--- config.mk ---
export PLATFORM = asap7
export DESIGN_NAME = s2p_frame_rx
export DESIGN_NICKNAME = d
export VERILOG_FILES = /design/src/rtl/s2p_frame_rx.sv
export SDC_FILE = /design/constraint.sdc
export NUM_CORES = 1
export LEC_CHECK = 0
export ABC_AREA = 1
export BUFFER_PORTS_ARGS = -buffer_cell BUFx3_ASAP7_75t_R
export CAP_MARGIN = 10
export CELL_PAD_IN_SITES_DETAIL_PLACEMENT = 0
export CELL_PAD_IN_SITES_GLOBAL_PLACEMENT = 1
export CORE_ASPECT_RATIO = 1.25
export CORE_MARGIN = 1
export CORE_UTILIZATION = 45
export CORNER = TC
export DETAILED_ROUTE_END_ITERATION = 10
export PLACE_DENSITY = 0.79
export SYNTH_ARGS = -nofsm -noshare
export SYNTH_HDL_FRONTEND = slang
export SYNTH_SLANG_ARGS = --single-unit
export TNS_END_PERCENT = 5
--- constraint.sdc ---
# times in ps, capacitances in fF
create_clock -name clk -period 210 [get_ports clk]
set_input_delay 21 -clock clk [delete_from_list [all_inputs] [get_ports clk]]
set_output_delay 21 -clock clk [all_outputs]
set_load 1 [all_outputs]
--- src/rtl/s2p_frame_rx.sv ---
// Serial-to-parallel frame receiver: start bit, DATA_W payload bits LSB first, optional parity, stop bit.
// Define PARITY_CHECK_EN to expect a parity bit after the payload and report par_err.
module s2p_frame_rx #(
  parameter int DATA_W  = 4,
  parameter int ODD_PAR = 0
) (
  input  logic              clk,
  input  logic              rst_n,
  input  logic              bit_en,
  input  logic              ser_in,
  input  logic              out_ready,
  output logic [DATA_W-1:0] out_data,
  output logic              out_valid,
  output logic              par_err,
  output logic              frm_err,
  output logic              ovr_err
);

  localparam int CNT_W = (DATA_W > 1) ? $clog2(DATA_W) : 1;
  localparam logic [CNT_W-1:0] LAST_BIT = CNT_W'(DATA_W - 1);

  if (DATA_W < 2 || DATA_W > 8 || ODD_PAR < 0 || ODD_PAR > 1) begin : g_bad_cfg
    $error("s2p_frame_rx: DATA_W must be 2..8 and ODD_PAR 0 or 1");
  end

  typedef enum logic [1:0] {IDLE, DATA, PARITY, STOP} state_t;

  state_t            state_q, state_d;
  logic [CNT_W-1:0]  cnt_q, cnt_d;
  logic [DATA_W-1:0] data_q;
  logic              shift_en;
  logic              stop_ok;
  logic              stop_bad;
  logic              par_calc;

`ifdef PARITY_CHECK_EN
  logic par_q;
  logic par_cap;
  assign par_calc = ((^data_q) ^ par_q) != ODD_PAR[0];
`else
  assign par_calc = 1'b0;
`endif

  always_ff @(posedge clk or negedge rst_n) begin
    if (!rst_n) begin
      state_q <= IDLE;
      cnt_q   <= '0;
    end else begin
      state_q <= state_d;
      cnt_q   <= cnt_d;
    end
  end

  always_comb begin
    state_d  = state_q;
    cnt_d    = cnt_q;
    shift_en = 1'b0;
    stop_ok  = 1'b0;
    stop_bad = 1'b0;
`ifdef PARITY_CHECK_EN
    par_cap  = 1'b0;
`endif
    if (bit_en) begin
      case (state_q)
        IDLE: begin
          if (!ser_in) begin
            state_d = DATA;
            cnt_d   = '0;
          end
        end
        DATA: begin
          shift_en = 1'b1;
          if (cnt_q == LAST_BIT) begin
`ifdef PARITY_CHECK_EN
            state_d = PARITY;
`else
            state_d = STOP;
`endif
          end else begin
            cnt_d = cnt_q + CNT_W'(1);
          end
        end
`ifdef PARITY_CHECK_EN
        PARITY: begin
          par_cap = 1'b1;
          state_d = STOP;
        end
`endif
        STOP: begin
          stop_ok  = ser_in;
          stop_bad = !ser_in;
          state_d  = IDLE;
        end
        default: state_d = IDLE;
      endcase
    end
  end

  always_ff @(posedge clk or negedge rst_n) begin
    if (!rst_n) begin
      data_q    <= '0;
`ifdef PARITY_CHECK_EN
      par_q     <= 1'b0;
`endif
      out_data  <= '0;
      out_valid <= 1'b0;
      par_err   <= 1'b0;
      frm_err   <= 1'b0;
      ovr_err   <= 1'b0;
    end else begin
      if (shift_en) begin
        for (int unsigned i = 0; i < DATA_W; i++) begin
          if (cnt_q == CNT_W'(i)) data_q[i] <= ser_in;
        end
      end
`ifdef PARITY_CHECK_EN
      if (par_cap) par_q <= ser_in;
`endif
      if (stop_bad) frm_err <= 1'b1;
      // A completed frame wins over a plain pop: with out_ready high it replaces the held word.
      if (stop_ok && out_valid && !out_ready) begin
        ovr_err <= 1'b1;
      end else if (stop_ok) begin
        out_data  <= data_q;
        out_valid <= 1'b1;
        par_err   <= par_calc;
      end else if (out_valid && out_ready) begin
        out_valid <= 1'b0;
      end
    end
  end

endmodule

==> summary.txt, run 1 <==
Setup path
  – Worst r2r path cells: 5
  – Crit Path Class: flip-flop to flip-flop
  – Crit-path cells: BUFx3, NOR2x2, AND2x4, AOI21x1, NOR2x2
  – Most frequent CP cell: NOR2x2
  – Worst Path Arrival: 226 ps
  – Crit path launch: state_q[1]
  – WP data required: 235 ps
  – Slowest cell on the critical path: DFFASRHQNx1
  – R2r startpoint: state_q[1]
  – Crit end category: flip-flop
  – CP startpoint kind: flip-flop
  – Critical path peak fanout: 7
  – Slowest cell delay on critical path: 79 ps

Synth
  – FF+latch count, synth: 15
  – Synthesized area: 12.8 um^2
  – Xor and xnor area share after synthesis: 0
  – Post-Syn Instances: 91
  – Async set-reset flop share out of synthesis: 1.00
  – Cell variety after synth: 21
  – Largest family of logic cells by synthesized area: simple AND/OR/NAND/NOR gates
  – Yosys warns: 1
  – Register area share after synthesis: 0.443
  – Post-synthesis compound-gate area fraction: 0.203
  – Simple-Gate Fraction of Synth Area: 0.260
  – Adder-cell area share of the yosys netlist: 0
  – Top_reg_cell synth: DFFASRHQNx1
  – Avg Cell Area, Syn: 0.141 um^2

Routing
  – DR vias: 828
  – TritonRoute pass-1 iters: 2
  – Drt wl/cell: 1.17 um
  – Total Routed Length: 193 um
  – WL M2: 63 um
  – Via density: 5.02
  – DR WL M3: 108 um
  – Initial DRC Count: 26
  – Residual DRC count: 0
  – M4 Routed Length: 15 um
  – DRT antenna net count: 0

Layout
  – Diode count: 0
  – Final net count: 129
  – Area Overhead vs Synth: 24.6%
  – Most frequent cells in the layout: INVx1 (15), DFFASRHQNx1 (15), TIEHIx1 (15)
  – Area of the multi-input gates: 5.95 um^2
  – Register area: 5.69 um^2
  – Filler cells: 156
  – Share of cells above drive strength 1: 0.252

STA
  – Rel. slew slack: 0.792
  – Fin. max-slew vios: 0
  – Final hold violation count: 0
  – Setup TNS: 0 ps
  – Tightest Pin Transition: 66.5 ps
  – Final Setup Violations: 0
  – Fmax: 4.98 GHz
  – RSZ-0062 raised after global routing: no
  – Fin crit share: 0.956
  – Final Critical Period: 201 ps
  – Min setup slack post-route: 9.14 ps
  – Clock Skews: 3.05 ps

Clocking
  – Clock transition at path regs: 25 ps
  – TritonCTS clock tree: built
  – CTS Buffer Depth: 2
  – Root buf cell: BUFx2
  – Clock Sinks: 15
  – H-tree depth: 1
  – CTS Buf Count: 3
  – Clock latency on the worst-skew pair: 42 ps

Floorplan
  – Row count: 21
  – Core area: 26.9 um^2
  – Die area: 54.0 um^2
  – Die H: 7.97 um
  – Ports: 13
  – Initial Util: 0.477
  – Die extent in x: 6.78 um

Place
  – DP HPWL: 164 um
  – Final GP Congestion: 0.497
  – Post-place setup slack: 7.16 ps
  – PortBufs: 11

Hold path
  – Hold crit path type: input pin to flip-flop
  – Hold depth: 3
  – Min-delay src: bit_en

Power and ir drop
  – Worst vdd ir: 11.1 mV
  – Total power: 0.000358 W
  – Power Density: 22300 nW/um^2
  – Leak: 10.2 nW

Global routing
  – Total grt overflow: 0
  – Global-route wire length before repair: 334 um
  – Total GRT Usage: 0.0508
  – Largest net degree at the start of global routing: 16
  – Vias in the first global route: 831

Run status
  – Outcome: finished, final reports clean

Job
  – Max Cap Viol: 0
-- flip-flops by register name (all words and copies together) (netlist names) --
signal,count
data_q,4
out_data,4
state_q,2
frm_err,1
cnt_q,2
out_valid,1
ovr_err,1
-- critical path, delay by kind of cell, from the launching register on --
| kind | cells | cell delay (ps) |
|---|---|---|
| simple gates | 3 | 58 |
| buf+inv | 1 | 31 |
| flops | 1 | 79 |
| compound gates | 1 | 14 |
-- power by group --
group | internal [W] | switching, W
clock | 0.0000194 | 0.0000249
sequential | 0.000119 | 0.0000180
combinational | 0.0000767 | 0.0000995
total | 0.000215 | 0.000142
-- layer usage --
| metal | vias to the layer above | share of wire | track usage |
|---|---|---|---|
| M1 | 338 | - | - |
| M2 | 450 | 0.33 | 0.0876 |
| M3 | 30 | 0.56 | 0.119 |
| M4 | 10 | 0.078 | 0.0147 |
| M5 | 0 | 0.036 | 0.0247 |
| M6 | 0 | 0 | 0 |
| M7 | - | 0 | 0 |
-- synthesized netlist by cell type (all sizes together) (2+ instances only) --
cell       number  area share
AOI21           4       0.036
OR3             5       0.034
DFFASRHQN      15        0.44
NOR2            8       0.077
AND2            4       0.036
BUF             2       0.026
AO21            5       0.034
AND4            4       0.032
NAND2          10       0.068
INV            17       0.061
OAI21          12        0.11
-- path summary, 6_finish.rpt --
| path | end | slack, ps |
|---|---|---|
| max in group asynchronous | cnt_q[0] | 180 |
| worst max-delay path | out_data[1] | 9 |
| worst min register to register | frm_err | 68 |
| worst max register to register | out_data[1] | 9 |
| worst min-delay path | state_q[0] | 7 |
| min in group asynchronous | out_valid | 9 |
-- cell type report --
cell class | instances | area share
clock buffers | 4 | 0.0182
inverters | 17 | 0.0492
multi-input cells | 55 | 0.372
flip-flops and latches | 15 | 0.355
well taps | 42 | 0.0765
tie cells | 16 | 0.0437
repair buffers | 16 | 0.0856
-- metrics by stage --
stage	util	cells	hold WS, ps	cell area, um^2
2_1_floorplan	-	105	-0.163	13.5
3_3_place_gp	0.575	158	23.7	15.5
3_5_place_dp	0.575	158	23.3	15.5
4_1_cts	0.591	164	5.93	15.9
5_1_grt	0.594	165	4.47	16.0
6_report	0.594	165	6.89	16.0
-- cells by family (layout without fill, tap and decap cells) --
logic type,count (synthesis),after routing
and+or+nand+nor,32,32
AOI/OAI and AO/OA,23,23
buffers and inverters,19,37
DFF,15,15
other,2,16
-- repair_timing --
item,4_1_cts,5_1_grt
setup endpoints to repair,0,2
setup buffers,0,1
endpoints found under the hold margin,15,0
hold buffers,2,0
gates resized for setup,0,0
Power figures use the tool's default switching activity.
==> run 2, diff against run 1 <==
--- a/config.mk
+++ b/config.mk
@@ -12,10 +12,10 @@
 export CELL_PAD_IN_SITES_GLOBAL_PLACEMENT = 1
 export CORE_ASPECT_RATIO = 1.25
 export CORE_MARGIN = 1
-export CORE_UTILIZATION = 45
+export CORE_UTILIZATION = 49
 export CORNER = TC
 export DETAILED_ROUTE_END_ITERATION = 10
-export PLACE_DENSITY = 0.79
+export PLACE_DENSITY = 0.85
 export SYNTH_ARGS = -nofsm -noshare
 export SYNTH_HDL_FRONTEND = slang
 export SYNTH_SLANG_ARGS = --single-unit
==> constraint.sdc (replaced) <==
# times in ps, capacitances in fF
create_clock -name clk -period 250 [get_ports clk]
set_input_delay 25 -clock clk [delete_from_list [all_inputs] [get_ports clk]]
set_output_delay 25 -clock clk [all_outputs]
set_load 1 [all_outputs]
==> summary.txt, run 2 (synthesized netlist as in run 1, its figures left out) <==
Setup path
  – WP data required: 276 ps (was 235 ps)
  – Top delay family on crit path: flip-flops (unchanged)
  – Worst r2r path cells: 4 (was 5)
  – Crit-path cells: NOR2x2, AND2x4, AOI21x1, NOR2x2 (was BUFx3, NOR2x2, AND2x4, AOI21x1, NOR2x2)
  – FF-to-FF End: out_data[2] (was out_data[1])
  – Worst Path Arrival: 238 ps (was 226 ps)
  – Crit end category: flip-flop (unchanged)
  – Number of cells on the critical path: 4 (was 5)
  – Slowest cell delay on critical path: 103 ps (was 79 ps)
  – Most frequent CP cell: NOR2x2 (unchanged)
  – Crit Path Class: flip-flop to flip-flop (unchanged)
  – R2r startpoint: state_q[0] (was state_q[1])
  – Critical path peak fanout: 9 (was 7)
  – Setup slack, reg-to-reg: 38 ps (was 9 ps)
  – Worst Path Buf+Inv: 0 (was 1)
  – CP startpoint kind: flip-flop (unchanged)
  – Slowest cell on the critical path: DFFASRHQNx1 (unchanged)

Routing
  – Initial DRC Count: 7 (was 26)
  – Residual DRC count: 0 (unchanged)
  – DR vias: 814 (was 828)
  – Total Routed Length: 198 um (was 193 um)
  – Via density: 5.09 (was 5.02)
  – DRT antenna net count: 0 (unchanged)
  – Drt wl/cell: 1.24 um (was 1.17 um)
  – TritonRoute pass-1 iters: 2 (unchanged)

Global routing
  – Largest net degree at the start of global routing: 16 (unchanged)
  – Vias in the first global route: 870 (was 831)
  – Total GRT Usage: 0.0566 (was 0.0508)
  – Total grt overflow: 0 (unchanged)
  – Global-route wire length before repair: 359 um (was 334 um)

Run status
  – Outcome: finished, final reports clean (unchanged)

Floorplan
  – Core area: 24.5 um^2 (was 26.9 um^2)
  – Initial Util: 0.524 (was 0.477)
  – Die area: 50.8 um^2 (was 54.0 um^2)
  – Row count: 20 (was 21)
  – Die H: 7.72 um (was 7.97 um)
  – Ports: 13 (unchanged)
  – Die extent in x: 6.58 um (was 6.78 um)

Place
  – PortBufs: 11 (unchanged)
  – DP HPWL: 161 um (was 164 um)
  – Final GP Congestion: 0.501 (was 0.497)
  – Instance area at placement: 15.3 um^2 (was 15.5 um^2)

Job
  – Max Cap Viol: 0 (unchanged)

Clocking
  – H-tree depth: 1 (unchanged)
  – Clock Sinks: 15 (unchanged)
  – CTS Buf Count: 3 (unchanged)
  – TritonCTS clock tree: built (unchanged)
  – Clock latency on the worst-skew pair: 43 ps (was 42 ps)
  – CTS Buffer Depth: 2 (unchanged)
  – Clock transition at path regs: 28 ps (was 25 ps)
  – Root buf cell: BUFx2 (unchanged)

Hold path
  – Hold depth: 3 (unchanged)
  – Min-delay src: bit_en (unchanged)
  – Worst Hold End: state_q[0] (unchanged)
  – Hold crit path type: input pin to flip-flop (unchanged)

Layout
  – Share of cells above drive strength 1: 0.233 (was 0.252)
  – Finished Cell Area: 15.7 um^2 (was 16.0 um^2)
  – Largest regs: data_q (4), out_data (4) (unchanged)
  – Final net count: 126 (was 129)
  – Diode count: 0 (unchanged)
  – Area Overhead vs Synth: 22.1% (was 24.6%)
  – Final core occ: 0.640 (was 0.594)
  – Most frequent cells in the layout: INVx1 (15), DFFASRHQNx1 (15), TIEHIx1 (15) (unchanged)

STA
  – Setup TNS: 0 ps (unchanged)
  – Final hold violation count: 0 (unchanged)
  – Final Critical Period: 212 ps (was 201 ps)
  – Fmax: 4.71 GHz (was 4.98 GHz)
  – Tightest Pin Transition: 102 ps (was 66.5 ps)
  – RSZ-0062 raised after global routing: no (unchanged)
  – Final Setup Violations: 0 (unchanged)
  – Fin. max-slew vios: 0 (unchanged)
  – Rel. slew slack: 0.682 (was 0.792)
  – Clock Skews: 3.97 ps (was 3.05 ps)
  – Fin crit share: 0.850 (was 0.956)

Power and ir drop
  – Total power: 0.000296 W (was 0.000358 W)
  – Power Density: 18900 nW/um^2 (was 22300 nW/um^2)
  – Worst vdd ir: 8.02 mV (was 11.1 mV)
  – Leak: 9.77 nW (was 10.2 nW)
run 2: cell count changes in the layout (fill, tap and decap cells not counted), sizes merged:
cell  before  now
BUF       20   17
run 2: stage by stage:
| step | instances | hold WS (ps) | setup WS, ps |
|---|---|---|---|
| floorplan | 105 | 3.84 | 62.9 |
| global placement | 154 | 27.2 | 46.3 |
| detailed placement | 154 | 28.0 | 44.7 |
| CTS | 160 | 8.01 | 38.3 |
| global route | 160 | 6.43 | 33.4 |
| finish | 160 | 7.63 | 37.5 |
run 2: final cells by class:
| class | instances | area, um^2 |
|---|---|---|
| fill | 147 | 8.81 |
| multi-input combinational | 55 | 5.95 |
| tie | 16 | 0.700 |
| timing repair buffer | 13 | 1.11 |
| clock buffer | 4 | 0.292 |
| tap | 40 | 1.17 |
| inverter | 17 | 0.787 |
| sequential | 15 | 5.69 |
run 2: what timing repair did:
item	CTS	global route
hold endpoints to repair	15	0
resized for setup	0	0
setup buffers	0	0
hold buffers	2	0
endpoints found under the setup margin	0	0
run 2: layer usage:
layer  wire length (um)  vias up  global-route usage
M1                    -      332                   -
M5                    7        0              0.0279
M2                   64      441               0.101
M3                  113       32               0.129
M4                   12        9              0.0168
M6                    0        0                   0
M7                    0        -                   0
run 2: worst max path at each step:
stage / start / end
after floorplan: state_q[1] / data_q[0]
after global placement: state_q[0] / out_data[2]
after detailed placement: state_q[0] / out_data[2]
after CTS: state_q[0] / out_data[2]
after global routing: state_q[0] / out_data[2]
final: state_q[0] / out_data[2]
run 2: tightest hold or removal path, cell delays in order:
cell and delay [ps]:
BUFx3 16, OAI21x1 9, AO21x1 19
run 2: power by group:
part	total [W]	switching, W	internal, W	leakage (nW)
sequential	0.000122	0.0000215	0.000100	2.43
combinational	0.000136	0.0000770	0.0000593	7.07
clock	0.0000386	0.0000223	0.0000163	0.273
total	0.000296	0.000121	0.000176	9.77
